File: src/rtl/wb_stream_loader_pkg.sv
// rtl/wb_stream_loader_pkg.sv - shared states, field length and Wishbone bus types for the stream loader
package wb_stream_loader_pkg;

    // Number of bytes that make up one header or data field
    localparam int HDR_FIELD_BYTES = 4;

    typedef enum logic [2:0] {
        HDR_ADDR = 3'd0,
        HDR_LEN  = 3'd1,
        DATA     = 3'd2,
        WRITE    = 3'd3,
        DONE     = 3'd4,
        ERROR    = 3'd5
    } loader_state_t;

    // Master-to-slave half of a Wishbone bus
    typedef struct packed {
        logic        cyc;
        logic        stb;
        logic        we;
        logic [31:0] adr;
        logic [31:0] dat;
        logic [3:0]  sel;
    } wb_m2s_t;

    // Slave-to-master half of a Wishbone bus (write-only master, so no read data)
    typedef struct packed {
        logic ack;
        logic err;
    } wb_s2m_t;

endpackage

File: src/rtl/wb_stream_loader_byte_packer.sv
// rtl/wb_stream_loader_byte_packer.sv - assembles little-endian bytes into 32-bit words
module byte_packer
    import wb_stream_loader_pkg::*;
(
    input  logic        clk_i,
    input  logic        rst_i,
    input  logic [7:0]  data_i,
    input  logic        take_i,
    output logic [31:0] word_o,
    output logic        word_done_o
);

    logic [1:0]  r_cnt;
    logic [23:0] r_low;

    // Byte counter and storage of the three lower bytes of the word in progress
    always_ff @(posedge clk_i) begin
        if (rst_i) begin
            r_cnt <= 2'd0;
            r_low <= 24'd0;
        end else if (take_i) begin
            r_cnt <= r_cnt + 2'd1;
            case (r_cnt)
                2'd0:    r_low[7:0]   <= data_i;
                2'd1:    r_low[15:8]  <= data_i;
                2'd2:    r_low[23:16] <= data_i;
                default: r_low        <= r_low;
            endcase
        end
    end

    // The top byte comes straight from the input so the word is usable on its completing cycle
    assign word_o      = {data_i, r_low};
    assign word_done_o = take_i && (r_cnt == 2'(HDR_FIELD_BYTES - 1));

endmodule

File: src/rtl/wb_stream_loader.sv
// rtl/wb_stream_loader.sv - loads a byte stream into memory over Wishbone while holding the core halted
module wb_stream_loader
    import wb_stream_loader_pkg::*;
#(
    parameter int TIMEOUT = 16
) (
    input  logic        clk_i,
    input  logic        rst_i,
    input  logic [7:0]  data_i,
    input  logic        valid_i,
    output logic        ready_o,
    output logic        wb_cyc_o,
    output logic        wb_stb_o,
    output logic        wb_we_o,
    output logic [31:0] wb_adr_o,
    output logic [31:0] wb_dat_o,
    output logic [3:0]  wb_sel_o,
    input  logic        wb_ack_i,
    input  logic        wb_err_i,
    output logic        halt_core_o,
    output logic        core_rst_o,
    output logic        done_o,
    output logic        error_o
);

    localparam int WAIT_W = (TIMEOUT > 1) ? $clog2(TIMEOUT) : 1;

    loader_state_t     r_state;
    loader_state_t     w_next;
    logic [31:0]       r_addr;
    logic [31:0]       r_count;
    logic [31:0]       r_wdata;
    logic [WAIT_W-1:0] r_wait;
    logic              r_done_seen;

    logic [31:0]       w_word;
    logic              w_word_done;
    logic              w_take;
    logic              w_wait_expired;
    wb_m2s_t           w_wb;
    wb_s2m_t           w_wb_in;

    assign w_wb_in.ack    = wb_ack_i;
    assign w_wb_in.err    = wb_err_i;
    assign w_take         = valid_i && ready_o;
    assign w_wait_expired = (r_wait == WAIT_W'(TIMEOUT - 1));

    byte_packer u_packer (
        .clk_i       (clk_i),
        .rst_i       (rst_i),
        .data_i      (data_i),
        .take_i      (w_take),
        .word_o      (w_word),
        .word_done_o (w_word_done)
    );

    // State register
    always_ff @(posedge clk_i) begin
        if (rst_i) begin
            r_state <= HDR_ADDR;
        end else begin
            r_state <= w_next;
        end
    end

    // Next-state decode and all outputs; reset forces every output to its idle value immediately
    always_comb begin
        w_next      = r_state;
        ready_o     = 1'b0;
        w_wb        = '0;
        halt_core_o = 1'b1;
        core_rst_o  = 1'b0;
        done_o      = 1'b0;
        error_o     = 1'b0;
        case (r_state)
            HDR_ADDR: begin
                ready_o = 1'b1;
                if (w_word_done) begin
                    w_next = (w_word[1:0] != 2'b00) ? ERROR : HDR_LEN;
                end
            end
            HDR_LEN: begin
                ready_o = 1'b1;
                if (w_word_done) begin
                    w_next = (w_word == 32'd0) ? DONE : DATA;
                end
            end
            DATA: begin
                ready_o = 1'b1;
                if (w_word_done) begin
                    w_next = WRITE;
                end
            end
            WRITE: begin
                w_wb.cyc = 1'b1;
                w_wb.stb = 1'b1;
                w_wb.we  = 1'b1;
                w_wb.adr = r_addr;
                w_wb.dat = r_wdata;
                w_wb.sel = 4'hF;
                if (w_wb_in.err) begin
                    w_next = ERROR;
                end else if (w_wb_in.ack) begin
                    w_next = (r_count == 32'd1) ? DONE : DATA;
                end else if (w_wait_expired) begin
                    w_next = ERROR;
                end
            end
            DONE: begin
                halt_core_o = 1'b0;
                done_o      = 1'b1;
                core_rst_o  = !r_done_seen;
            end
            ERROR: begin
                error_o = 1'b1;
            end
            default: begin
                w_next = HDR_ADDR;
            end
        endcase
        if (rst_i) begin
            ready_o     = 1'b0;
            w_wb        = '0;
            halt_core_o = 1'b1;
            core_rst_o  = 1'b0;
            done_o      = 1'b0;
            error_o     = 1'b0;
        end
    end

    assign wb_cyc_o = w_wb.cyc;
    assign wb_stb_o = w_wb.stb;
    assign wb_we_o  = w_wb.we;
    assign wb_adr_o = w_wb.adr;
    assign wb_dat_o = w_wb.dat;
    assign wb_sel_o = w_wb.sel;

    // Address, remaining count, write data, ack wait counter and first-DONE-cycle tracking
    always_ff @(posedge clk_i) begin
        if (rst_i) begin
            r_addr      <= 32'd0;
            r_count     <= 32'd0;
            r_wdata     <= 32'd0;
            r_wait      <= '0;
            r_done_seen <= 1'b0;
        end else begin
            case (r_state)
                HDR_ADDR: begin
                    if (w_word_done && (w_word[1:0] == 2'b00)) begin
                        r_addr <= w_word;
                    end
                end
                HDR_LEN: begin
                    if (w_word_done) begin
                        r_count <= w_word;
                    end
                end
                DATA: begin
                    if (w_word_done) begin
                        r_wdata <= w_word;
                        r_wait  <= '0;
                    end
                end
                WRITE: begin
                    if (!w_wb_in.err) begin
                        if (w_wb_in.ack) begin
                            r_addr  <= r_addr + 32'd4;
                            r_count <= r_count - 32'd1;
                        end else begin
                            r_wait <= r_wait + 1'b1;
                        end
                    end
                end
                DONE: begin
                    r_done_seen <= 1'b1;
                end
                default: begin
                    r_done_seen <= r_done_seen;
                end
            endcase
        end
    end

endmodule

File: config.mk
export PLATFORM = asap7
export DESIGN_NAME = wb_stream_loader
export DESIGN_NICKNAME = d
export VERILOG_FILES = /design/src/rtl/wb_stream_loader_pkg.sv /design/src/rtl/wb_stream_loader_byte_packer.sv /design/src/rtl/wb_stream_loader.sv
export SDC_FILE = /design/constraint.sdc
export NUM_CORES = 1
export LEC_CHECK = 0
export BUFFER_PORTS_ARGS = -buffer_cell BUFx2_ASAP7_75t_R
export CORE_MARGIN = 1
export CORE_UTILIZATION = 30
export CORNER = TC
export DETAILED_ROUTE_END_ITERATION = 10
export SLEW_MARGIN = 20
export SYNTH_ARGS = -nofsm -noshare
export SYNTH_HDL_FRONTEND = slang
export SYNTH_SLANG_ARGS = --single-unit
File: constraint.sdc
# times in ps, capacitances in fF
create_clock -name clk_i -period 440 [get_ports clk_i]
set_clock_uncertainty 10 [all_clocks]
set_input_delay 0 -clock clk_i [delete_from_list [all_inputs] [get_ports clk_i]]
set_output_delay 0 -clock clk_i [all_outputs]
set_load 2 [all_outputs]
# Yosys cells after proc, flatten, opt, wreduce, memory -nomap -nowiden
# Index checks and enable logic that the tools add are counted.
# word_totals
ff_bits	130
input_bits	13
out_inout_bits	76
elab_cells	89
# op_classes
add_sub_neg	4
n_eq_ne	18
n_mux	34
n_bitwise	1
reduce_logical	22
# op_table
operator	count
$mux W32	6
$mux W71	2
$pmux W32 S2	2
$add A32 B3 Y32 const B	1
$eq A32 B1 Y1 const B	1
$logic_not A32 Y1	1
$sub A32 B1 Y32 const B	1
$mux W3	9
$pmux W3 S5	1
$ne A2 B2 Y1 const B	7
$mux W4	3
$reduce_and A4 Y1	3
$mux W1	10
$pmux W4 S2	1
$reduce_and A2 Y1	4
$reduce_bool A2 Y1	4
$eq A3 B2 Y1 const B	2
$eq A3 B3 Y1 const B	2
$reduce_and A5 Y1	1
$add A4 B1 Y4 const B	1
$eq A2 B2 Y1 const B	2
$eq A4 B4 Y1 const B	1
$logic_not A2 Y1	2
$ne A4 B4 Y1 const B	1
other kinds (9)	11

# Longest topological paths before layout
# Gate-level depths: netlist of the first run.
# depth
word_depth	9
mapped_depth	9
ltp_nobuf	6

# Hierarchy
# From an unflattened synthesis of the first run, not the netlist that was laid out.
# unflattened
cells_unflattened	930
area_unflattened_um2	112.528
# modules_own_cells
module	n_inst	cells_each	area_per_inst_um2	seq_area_each_um2
wb_stream_loader	1	795	95.105	30.326
byte_packer	1	135	17.423	7.582

# Least setup slack after synthesis of the first run
# OpenSTA, ideal clock, no wires.
# synth_path
path_kind	flip-flop to flip-flop
from	reg r_addr[2]
to	reg r_addr[26]
setup_ps	20.3
arrival_ps	317.1
required_ps	409.7
setup_slack_ps	92.6
path_stages_with_launch	8
n_path_buf	1
period_less_slack_ps	347.4
cell_sequence	DFFHQNx1 > OR4x1 > BUFx2 > OR4x1 > OR2x2 > OR4x1 > XOR2x2 > AO221x2
# synth_between
elab_chain_cells	4
# synth_rtl
element	line_no	source
start, declared	wb_stream_loader.sv:30	logic [31:0] r_addr;
start signal, assigned	wb_stream_loader.sv:150	r_addr <= w_word;
start signal, assigned	wb_stream_loader.sv:167	r_addr <= r_addr + 32'd4;
$add A32 B3 Y32	wb_stream_loader.sv:167	
$mux W32	wb_stream_loader.sv:166	if (w_wb_in.ack) begin
$mux W32	wb_stream_loader.sv:165	if (!w_wb_in.err) begin
$pmux W32 S2	wb_stream_loader.sv:147	case (r_state)
# Every way passes these cells. The select of a mux whose other input is x is not followed.
# A chain may end at the register's enable or synchronous reset.

# Worst setup path after layout of the first run
# layout_path
from	reg r_state[2]
to	out wb_dat_o[29]
# layout_between
elab_chain_cells	3
# layout_rtl
element	line_no	source
start, declared	wb_stream_loader.sv:28	loader_state_t r_state;
start signal, assigned	wb_stream_loader.sv:62	r_state <= w_next;
$eq A3 B2 Y1	wb_stream_loader.sv:75	case (r_state)
$mux W71	wb_stream_loader.sv:75	
$mux W71	wb_stream_loader.sv:121	if (rst_i) begin
end, declared	wb_stream_loader.sv:16	output logic [31:0] wb_dat_o,
# Every way passes these cells.

==> impl_metrics.yaml, run 1 <==
placement:
  io_buffers: 88
  hpwl_microns: 1950
  place_inst: 1052
  routabilityCongestion: 0.572
yosys:
  synth_top_area_cell: "DFFHQNx1"
  synth_top_area_share_pct: 34.6
  synth_cell_types: 34
  syn-cell-area_sq_um: 109
  synth_cells: 881
  postSynthAreaPerCell_sq_um: 0.124
  synthFlopType: "DFFHQNx1"
  synth_seq_cells: 130
  async_reset_ff_share_pct: 0
  yosys_warnings: 1
  ys_seq_area_share_pct: 34.6
  synth_fp_nets: 894
  netlist_top_cells_area: "DFFHQNx1 35%, OA211x2 8.4%, AO21x1 7.0%"
setup_path:
  required_ps: 430
  start_kind: "register"
  path_class: "register to output pin"
  cp_max_fo: 64
  end_kind: "output pin"
  worst_ep_arrival_time_ps: 402
cells_and_area:
  nets: 992
  final_cells: 1132
  num-fill-cells: 1750
  drive_gt1_share_pct: 33.6
  syn_to_final_growth_pct: 13.9
  num_antenna_cells: 0
sta:
  report.final.slew_viol_count: 0
  slew_headroom_pct: 36.7
  period_share_pct: 93.7
  rsz0062_at_grt: "no"
  hold_violations: 0
  fmax_mhz: 2430
  period_needed_ps: 412
  setup_viol: 0
  worst_slew_pin_slew_ps: 203
  finalSetupTns_ps: 0
cts:
  insertion_delay_ps: 86
  clk_pin_slew_ps: 16
  clockBufferDepth: 2
  root_buffer: "BUFx4"
  cts.sinks: 130
  htreeDepth: 4
  cts_buffers: 17
  cts_tree: "done"
route:
  routed_wl_microns: 2840
  wire_per_inst_microns: 2.51
  vias: 8718
  routed_via_density: 7.70
  route.detailed.drc: 0
  dr.pass1.iters: 4
  drtAntennaViolNets: 0
  drt_iter0_markers: 242
power:
  p_leak_uw: 0.123
  ir_worst_vdd_mv: 2.74
  powerDensity_nw_per_um2: 6180
global_routing:
  grt-ovfl-total: 0
  grt.total_usage_pct: 7.54
  grt_max_degree: 91
  grt_pass1_wl_microns: 4270
  grt_pass1_vias: 7631
die:
  initial_core_util_pct: 30.4
  chipHeight_microns: 21.1
  ios: 89
  die-area_sq_um: 445
  fp-row-count: 70
  die_width_microns: 21.1
  core_area_sq_um: 360
status:
  outcome: "completed"
job:
  max_cap_violations: 0
hold_path:
  hold_class: "primary input to register"
[metal layers]
layer | wire length, microns | part of all wire (%) | global-route usage (%)
M2 | 1200 | 42 | 19.1
M6 | 0 | 0 | 0
M7 | 0 | 0 | 0
M3 | 1340 | 47 | 14.4
M4 | 231 | 8.1 | 1.63
M5 | 64 | 2.3 | 1.66
[logic make-up (layout without fill, tap and decap cells)]
family          after synthesis  count (layout)  synth area share (%)
buf+inv                     145             256                  7.94
simple gates                319             319                  27.3
flops                       130             130                  34.6
compound gates              273             273                  28.0
xor+xnor                     14              14                  2.05
[cell usage in the layout (no fill, tap or decap), types with 17 or more instances in the layout]
| master | n |
|---|---|
| AND4x1 | 20 |
| AND2x2 | 18 |
| OR4x1 | 18 |
| DFFHQNx1 | 130 |
| AOI21x1 | 27 |
| NOR2x1 | 80 |
| INVx1 | 70 |
| OA21x2 | 17 |
| AO21x1 | 88 |
| OA211x2 | 79 |
| AOI211x1 | 20 |
| AO32x1 | 18 |
| NAND2x1 | 88 |
| AND3x1 | 35 |
| OR3x1 | 26 |
| BUFx2 | 138 |
[synthesized netlist by cell type, drive strengths merged (10+ instances only)]
| cell type | number |
|---|---|
| BUF | 73 |
| INV | 72 |
| AOI211 | 20 |
| OAI21 | 13 |
| AND2 | 18 |
| AND3 | 35 |
| OR3 | 26 |
| OR4 | 18 |
| AO21 | 88 |
| OR2 | 13 |
| OA21 | 17 |
| XOR2 | 10 |
| AND5 | 11 |
| OA211 | 79 |
| AND4 | 20 |
| NOR2 | 81 |
| AO32 | 18 |
| DFFHQN | 130 |
| NAND2 | 88 |
| AOI21 | 27 |
[state kept, by name, summed over array words and instances, names as in the netlist]
register        cells
r_state             3
u_packer.r_cnt      2
r_count            32
u_packer.r_low     24
r_wdata            32
r_done_seen         1
r_wait              4
r_addr             32
[layout make-up]
type	instances	area [sq um]	share of cell area (%)
Sequential cell	130	37.9	30.4
Tap cell	140	4.08	3.27
Clock inverter	9	0.846	0.678
Inverter	72	3.18	2.55
Clock buffer	23	4.30	3.45
Multi-Input combinational cell	606	62.9	50.4
Timing Repair Buffer	152	11.5	9.22
[worst max-delay path: stages, from the launching register on]
cell      delay (ps)
DFFHQNx1          90
INVx2             36
OR3x1             44
BUFx6f            40
NOR2x1            28
BUFx2             30
[through the flow]
stage          total power, uW  setup slack, ps  cell area (sq um)  util, %  hold WS [ps]
6_report                   771             27.8                125     34.6          1.22
5_1_grt                    785             13.0                125     34.6         0.149
4_1_cts                    773             33.5                125     34.6          1.18
3_5_place_dp               410             71.2                116     32.2          35.1
3_3_place_gp               410             73.4                116     32.2          34.8
2_1_floorplan              400             92.6                109        -          9.40
[final timing paths]
kind                                                        to  slack [ps]                      from  cells after the start
worst max-delay path                              wb_dat_o[29]          28   r_state[2]$_SDFFE_PP0P_                      5
worst min-delay path            u_packer.r_low[1]$_SDFFE_PP0P_           1                 data_i[1]                      5
worst max register to register         r_addr[19]$_SDFFE_PP0P_          52   r_state[2]$_SDFFE_PP0P_                      5
worst min register to register        r_done_seen$_SDFFE_PP0P_          42  r_done_seen$_SDFFE_PP0P_                      1
[what timing repair did]
item                       4_1_cts  5_1_grt
hold endpoints to repair        62        1
hold buffers                    47        1
setup buffers                    0        0
setup endpoints to repair        0        3
gates resized for setup          0        1
[where the power goes]
part	internal [uW]	leakage (uW)	switching, uW
combinational	18.5	0.0871	23.1
sequential	356	0.0285	6.62
clock	209	0.00732	158
No activity file was read; power rests on OpenSTA's default activity.
==> run 2: changes to the inputs <==
--- a/config.mk
+++ b/config.mk
@@ -7,10 +7,13 @@
 export LEC_CHECK = 0
 export BUFFER_PORTS_ARGS = -buffer_cell BUFx2_ASAP7_75t_R
 export CORE_MARGIN = 1
-export CORE_UTILIZATION = 30
+export CORE_UTILIZATION = 45
 export CORNER = TC
 export DETAILED_ROUTE_END_ITERATION = 10
+export PLACE_DENSITY = 0.65
+export SETUP_SLACK_MARGIN = 20.0
 export SLEW_MARGIN = 20
 export SYNTH_ARGS = -nofsm -noshare
 export SYNTH_HDL_FRONTEND = slang
 export SYNTH_SLANG_ARGS = --single-unit
+export TNS_END_PERCENT = 30
==> run 2 against run 1 <==
Net effect:
- routed wire length shrank 6.6%
- sequential share of layout area is 0.24 points lower
- die area shrank 30%
- cell count is 2.3% lower
- combinational power fell by 1%
- register-to-register slack improved by 5 ps
- critical path type unchanged
- critical endpoint is now wb_adr_o[3]
- largest cell class unchanged
==> impl_metrics.yaml, run 2 (synthesized netlist as in run 1, its figures left out) <==
route:
  drtAntennaViolNets: 0
  vias: 8584
  drt_iter0_markers: 289
  wire_per_inst_microns: 2.40
  dr.pass1.iters: 4
  routed_via_density: 7.76
  dr_wl_m4_microns: 263
  wl_m2_microns: 1060
  routed_wl_microns: 2650
  dr_wl_m3_microns: 1260
  route.detailed.drc: 0
cells_and_area:
  num_antenna_cells: 0
  nets: 992
  mostFrequentLayoutCells: "138 x BUFx2, 130 x DFFHQNx1, 88 x NAND2x1, 88 x AO21x1, 80 x NOR2x1"
  reg.largest.list: "r_addr: 32 flops, r_count: 32 flops, r_wdata: 32 flops"
  mostFrequentLayoutCell: "BUFx2"
  syn_to_final_growth_pct: 14.8
  drive_gt1_share_pct: 33.6
setup_path:
  required_ps: 430
  reg2reg_depth: 6
  cp_max_fo: 64
  r2r_slack_ps: 58
  worst_ep_arrival_time_ps: 401
  start_kind: "register"
  r2r-end: "r_count[23]$_SDFFE_PP0P_"
  end_kind: "output pin"
  path_class: "register to output pin"
  reg2reg_from: "r_state[2]$_SDFFE_PP0P_"
sta:
  hold_violations: 0
  period_needed_ps: 411
  rsz0062_at_grt: "no"
  report.final.slew_viol_count: 0
  setup_viol: 0
  finalSetupTns_ps: 0
  period_share_pct: 93.4
  slew_headroom_pct: 26.8
  fmax_mhz: 2430
  worst_slew_pin_slew_ps: 234
hold_path:
  hold_class: "primary input to register"
  whs_path_depth: 4
  min_from: "rst_i"
  hold_end: "r_done_seen$_SDFFE_PP0P_"
die:
  die-area_sq_um: 310
  core_area_sq_um: 239
  fp-row-count: 57
  initial_core_util_pct: 45.7
  ios: 89
  die_width_microns: 17.6
  chipHeight_microns: 17.6
job:
  max_cap_violations: 0
cts:
  cts_buffers: 17
  htreeDepth: 4
  root_buffer: "BUFx4"
  insertion_delay_ps: 85
  clk_pin_slew_ps: 17
  cts.sinks: 130
  cts_tree: "done"
  clockBufferDepth: 2
power:
  p_leak_uw: 0.124
  powerDensity_nw_per_um2: 6490
  total_power_uw: 816
  ir_worst_vdd_mv: 2.40
status:
  outcome: "completed"
placement:
  io_buffers: 88
  routabilityCongestion: 0.610
  hpwl_microns: 1780
global_routing:
  grt_max_degree: 92
  grt.total_usage_pct: 10.4
  grt_pass1_wl_microns: 4050
  grt_pass1_vias: 7489
  grt-ovfl-total: 0
## run 2: cell count changes in the layout (fill, tap and decap cells not counted), sizes merged
cell	before	now
BUF	175	176
INV	81	75
CKINVDC	0	5
## run 2: worst max-delay path by stage
stage | startpoint | end | slack, ps | cells past startpoint
detailed placement | r_state[0]$_SDFFE_PP0P_ | r_addr[19]$_SDFFE_PP0P_ | 70 | 6
floorplan | r_addr[2]$_SDFFE_PP0P_ | r_addr[26]$_SDFFE_PP0P_ | 93 | 7
global route | r_state[2]$_SDFFE_PP0P_ | wb_adr_o[3] | 20 | 5
global placement | u_packer.r_cnt[0]$_SDFFE_PP0P_ | r_addr[19]$_SDFFE_PP0P_ | 73 | 6
finish | r_state[2]$_SDFFE_PP0P_ | wb_adr_o[3] | 29 | 5
CTS | r_state[2]$_SDFFE_PP0P_ | wb_adr_o[12] | 44 | 5
## run 2: routing by layer
layer	vias to the layer above	share of wire (%)	track usage (%)
M5	0	2.8	2.76
M6	0	0	0
M7	-	0	0
M1	3318	-	-
M2	4699	40	25.4
M4	76	9.9	3.03
M3	491	47	19.9
## run 2: cell type report
cell class / count / area (sq um)
Clock inverter: 8 / 1.91
Timing Repair Buffer: 152 / 11.5
Tap cell: 114 / 3.32
Sequential cell: 130 / 37.9
Inverter: 72 / 3.18
Multi-Input combinational cell: 606 / 62.9
Clock buffer: 24 / 5.00
Fill cell: 1241 / 114
## run 2: power breakdown
| group | leakage [uW] | switching, uW | total (uW) | internal [uW] |
|---|---|---|---|---|
| Combinational | 0.0870 | 22.6 | 41.2 | 18.6 |
| Sequential | 0.0285 | 6.65 | 362 | 356 |
| Clock | 0.00860 | 164 | 413 | 249 |
## run 2: through the flow
step,utilization [%],worst slack (ps),cell area [sq um],hold slack (ps),instances
global route,52.5,20.3,126,4.39,1106
finish,52.5,29.2,126,5.64,1106
CTS,52.5,44.1,126,1.41,1106
floorplan,-,92.6,109,9.40,881
detailed placement,48.1,70.2,115,35.2,1026
global placement,48.1,73.0,115,35.2,1026
## run 2: worst max-delay path: stages, from the launching register on
cell and delay [ps]:
DFFHQNx1 81, INVx2 31, OR3x1 43, BUFx6f 35
NOR2x1 27, BUFx2 29
## run 2: repair_timing
action / 4_1_cts / 5_1_grt
setup buffers: 0 / 0
setup endpoints to repair: 0 / 30
hold endpoints to repair: 71 / 0
resized for setup: 0 / 1
hold buffers: 48 / 0
==> run 3: changes to the inputs <==
--- a/config.mk
+++ b/config.mk
@@ -6,6 +6,7 @@
 export NUM_CORES = 1
 export LEC_CHECK = 0
 export BUFFER_PORTS_ARGS = -buffer_cell BUFx2_ASAP7_75t_R
+export CORE_ASPECT_RATIO = 1.2
 export CORE_MARGIN = 1
 export CORE_UTILIZATION = 45
 export CORNER = TC
==> run 3 against run 2 <==
Net effect:
- die area is essentially flat
- critical path depth grew 2
- critical endpoint is now r_addr[24]$_SDFFE_PP0P_
- count of clock-buffer cells in the layout grew 2
- largest cell class unchanged
- clock power grew 5%
- sequential power is essentially flat
- worst setup slack gained 25 ps
- routed wire length shrank 2.1%
- largest power group unchanged
- combinational power is essentially flat
- register-to-register slack lost 3 ps
- first-iteration DRC count grew 0.69%
- utilization grew 0.29 points
- sequential share of layout area grew 0.050 points
==> impl_metrics.yaml, run 3 (synthesized netlist as in run 1, its figures left out) <==
setup_path:
  cp_cell_sequence: "BUFx3 -> BUFx3 -> AND2x2 -> BUFx6f -> OA211x2 -> AO221x1 -> OA211x2"
  cp_slowest_cell: "DFFHQNx2"
  worst_ep_arrival_time_ps: 450
  crit_family: "compound AO/OA/AOI/OAI gates"
  path_buf_inv: 3
  required_ps: 504
  cp_max_fo: 32
  start_kind: "register"
  end_kind: "register"
  cp_slowest_stage_delay_ps: 69
  path_class: "register to register"
power:
  combPwrFrac_pct: 4.9
  powerDensity_nw_per_um2: 6660
  p_leak_uw: 0.126
  switching_share_pct: 22.0
  internal_power_uw: 652
  seq_power_share_pct: 43.4
  ir_worst_vdd_mv: 2.79
  clockPowerShare_pct: 51.7
  switchingPower_uw: 184
placement:
  place_area_sq_um: 116
  hpwl_microns: 1780
  routabilityCongestion: 0.584
  io_buffers: 88
  place_ws_ps: 73.8
route:
  wl_m2_microns: 1000
  route.detailed.drc: 0
  routed_wl_microns: 2600
  dr.pass1.iters: 4
  dr_wl_m4_microns: 232
  routed_via_density: 7.60
  drtAntennaViolNets: 0
  vias: 8484
  wire_per_inst_microns: 2.33
  drt_iter0_markers: 291
  dr_wl_m3_microns: 1300
cts:
  cts_buffers: 17
  htreeDepth: 4
  cts_tree: "done"
  cts.sinks: 130
  clockBufferDepth: 2
  root_buffer: "BUFx4"
  clk_pin_slew_ps: 15
  insertion_delay_ps: 84
sta:
  period_needed_ps: 386
  report.final.slew_viol_count: 0
  finalSetupTns_ps: 0
  setup_viol: 0
  period_share_pct: 87.7
  holdWs_ps: 5.20
  fmax_mhz: 2590
  hold_violations: 0
  worst_slew_pin_slew_ps: 226
  slew_headroom_pct: 29.3
  rsz0062_at_grt: "no"
  fin_ws_ps: 54.3
die:
  core_area_sq_um: 238
  ios: 89
  die-area_sq_um: 310
  die_width_microns: 16.2
  chipHeight_microns: 19.1
  initial_core_util_pct: 46.0
  fp-row-count: 62
cells_and_area:
  num-fill-cells: 1286
  mostFrequentLayoutCells: "137 x BUFx2, 129 x DFFHQNx1, 88 x NAND2x1, 88 x AO21x1, 80 x NOR2x1"
  utilization_pct: 52.8
  reg.largest.list: "r_addr: 32 flops, r_count: 32 flops, r_wdata: 32 flops"
  seq_area_sq_um: 37.9
  drive_gt1_share_pct: 33.7
  syn_to_final_growth_pct: 14.7
  num_antenna_cells: 0
  stdcell_area_sq_um: 126
  mostFrequentLayoutCell: "BUFx2"
  multiInputGateArea_sq_um: 62.9
  nets: 992
global_routing:
  grt_pass1_wl_microns: 4060
  grt_pass1_vias: 7615
  grt.total_usage_pct: 10.3
  grt_max_degree: 92
  grt-ovfl-total: 0
hold_path:
  hold_class: "primary input to register"
status:
  outcome: "completed"
job:
  max_cap_violations: 0
-- run 3: layout make-up --
| type | count | share of cell area, % |
|---|---|---|
| multi-input combinational | 606 | 50.1 |
| sequential | 130 | 30.2 |
| timing repair buffer | 152 | 9.32 |
| clock buffer | 26 | 4.51 |
| tap | 124 | 2.88 |
| inverter | 72 | 2.53 |
| clock inverter | 6 | 0.465 |
-- run 3: path summary, 6_finish.rpt --
path | start | end | slack, ps | depth (start not counted)
worst min register to register | r_done_seen$_SDFFE_PP0P_ | r_done_seen$_SDFFE_PP0P_ | 43 | 1
worst max-delay path | r_state[2]$_SDFFE_PP0P_ | r_addr[24]$_SDFFE_PP0P_ | 54 | 7
worst max register to register | r_state[2]$_SDFFE_PP0P_ | r_addr[24]$_SDFFE_PP0P_ | 54 | 7
worst min-delay path | data_i[6] | u_packer.r_low[22]$_SDFFE_PP0P_ | 5 | 5
-- run 3: layer usage --
metal	global-route usage (%)	share of wire (%)
M2	24.3	39
M3	20.5	50
M4	2.63	8.9
M5	2.50	2.6
M6	0	0
M7	0	0
-- run 3: power groups by stage --
stage	registers (uW)	logic, uW	clock network, uW
final	363	41.0	432
after global placement	374	35.3	0
after floorplan	371	29.1	0
after CTS	363	40.7	434
after global routing	362	43.0	446
after detailed placement	374	35.3	0
-- run 3: worst register-to-register path: stages, from the launching register on --
cell and delay [ps]:
DFFHQNx2 69, BUFx3 31, BUFx3 37, AND2x2 56, BUFx6f 38, OA211x2 74
AO221x1 31, OA211x2 31
-- run 3: metrics by stage --
step / total power [uW] / std cells
after CTS: 838 / 1114
final: 836 / 1116
after floorplan: 400 / 881
after detailed placement: 409 / 1037
after global placement: 409 / 1037
after global routing: 851 / 1116
-- run 3: repair_timing --
item	CTS	global route
endpoints found under the setup margin	0	42
resized for setup	0	2
endpoints found under the hold margin	64	1
hold buffers	45	1
setup buffers	0	1
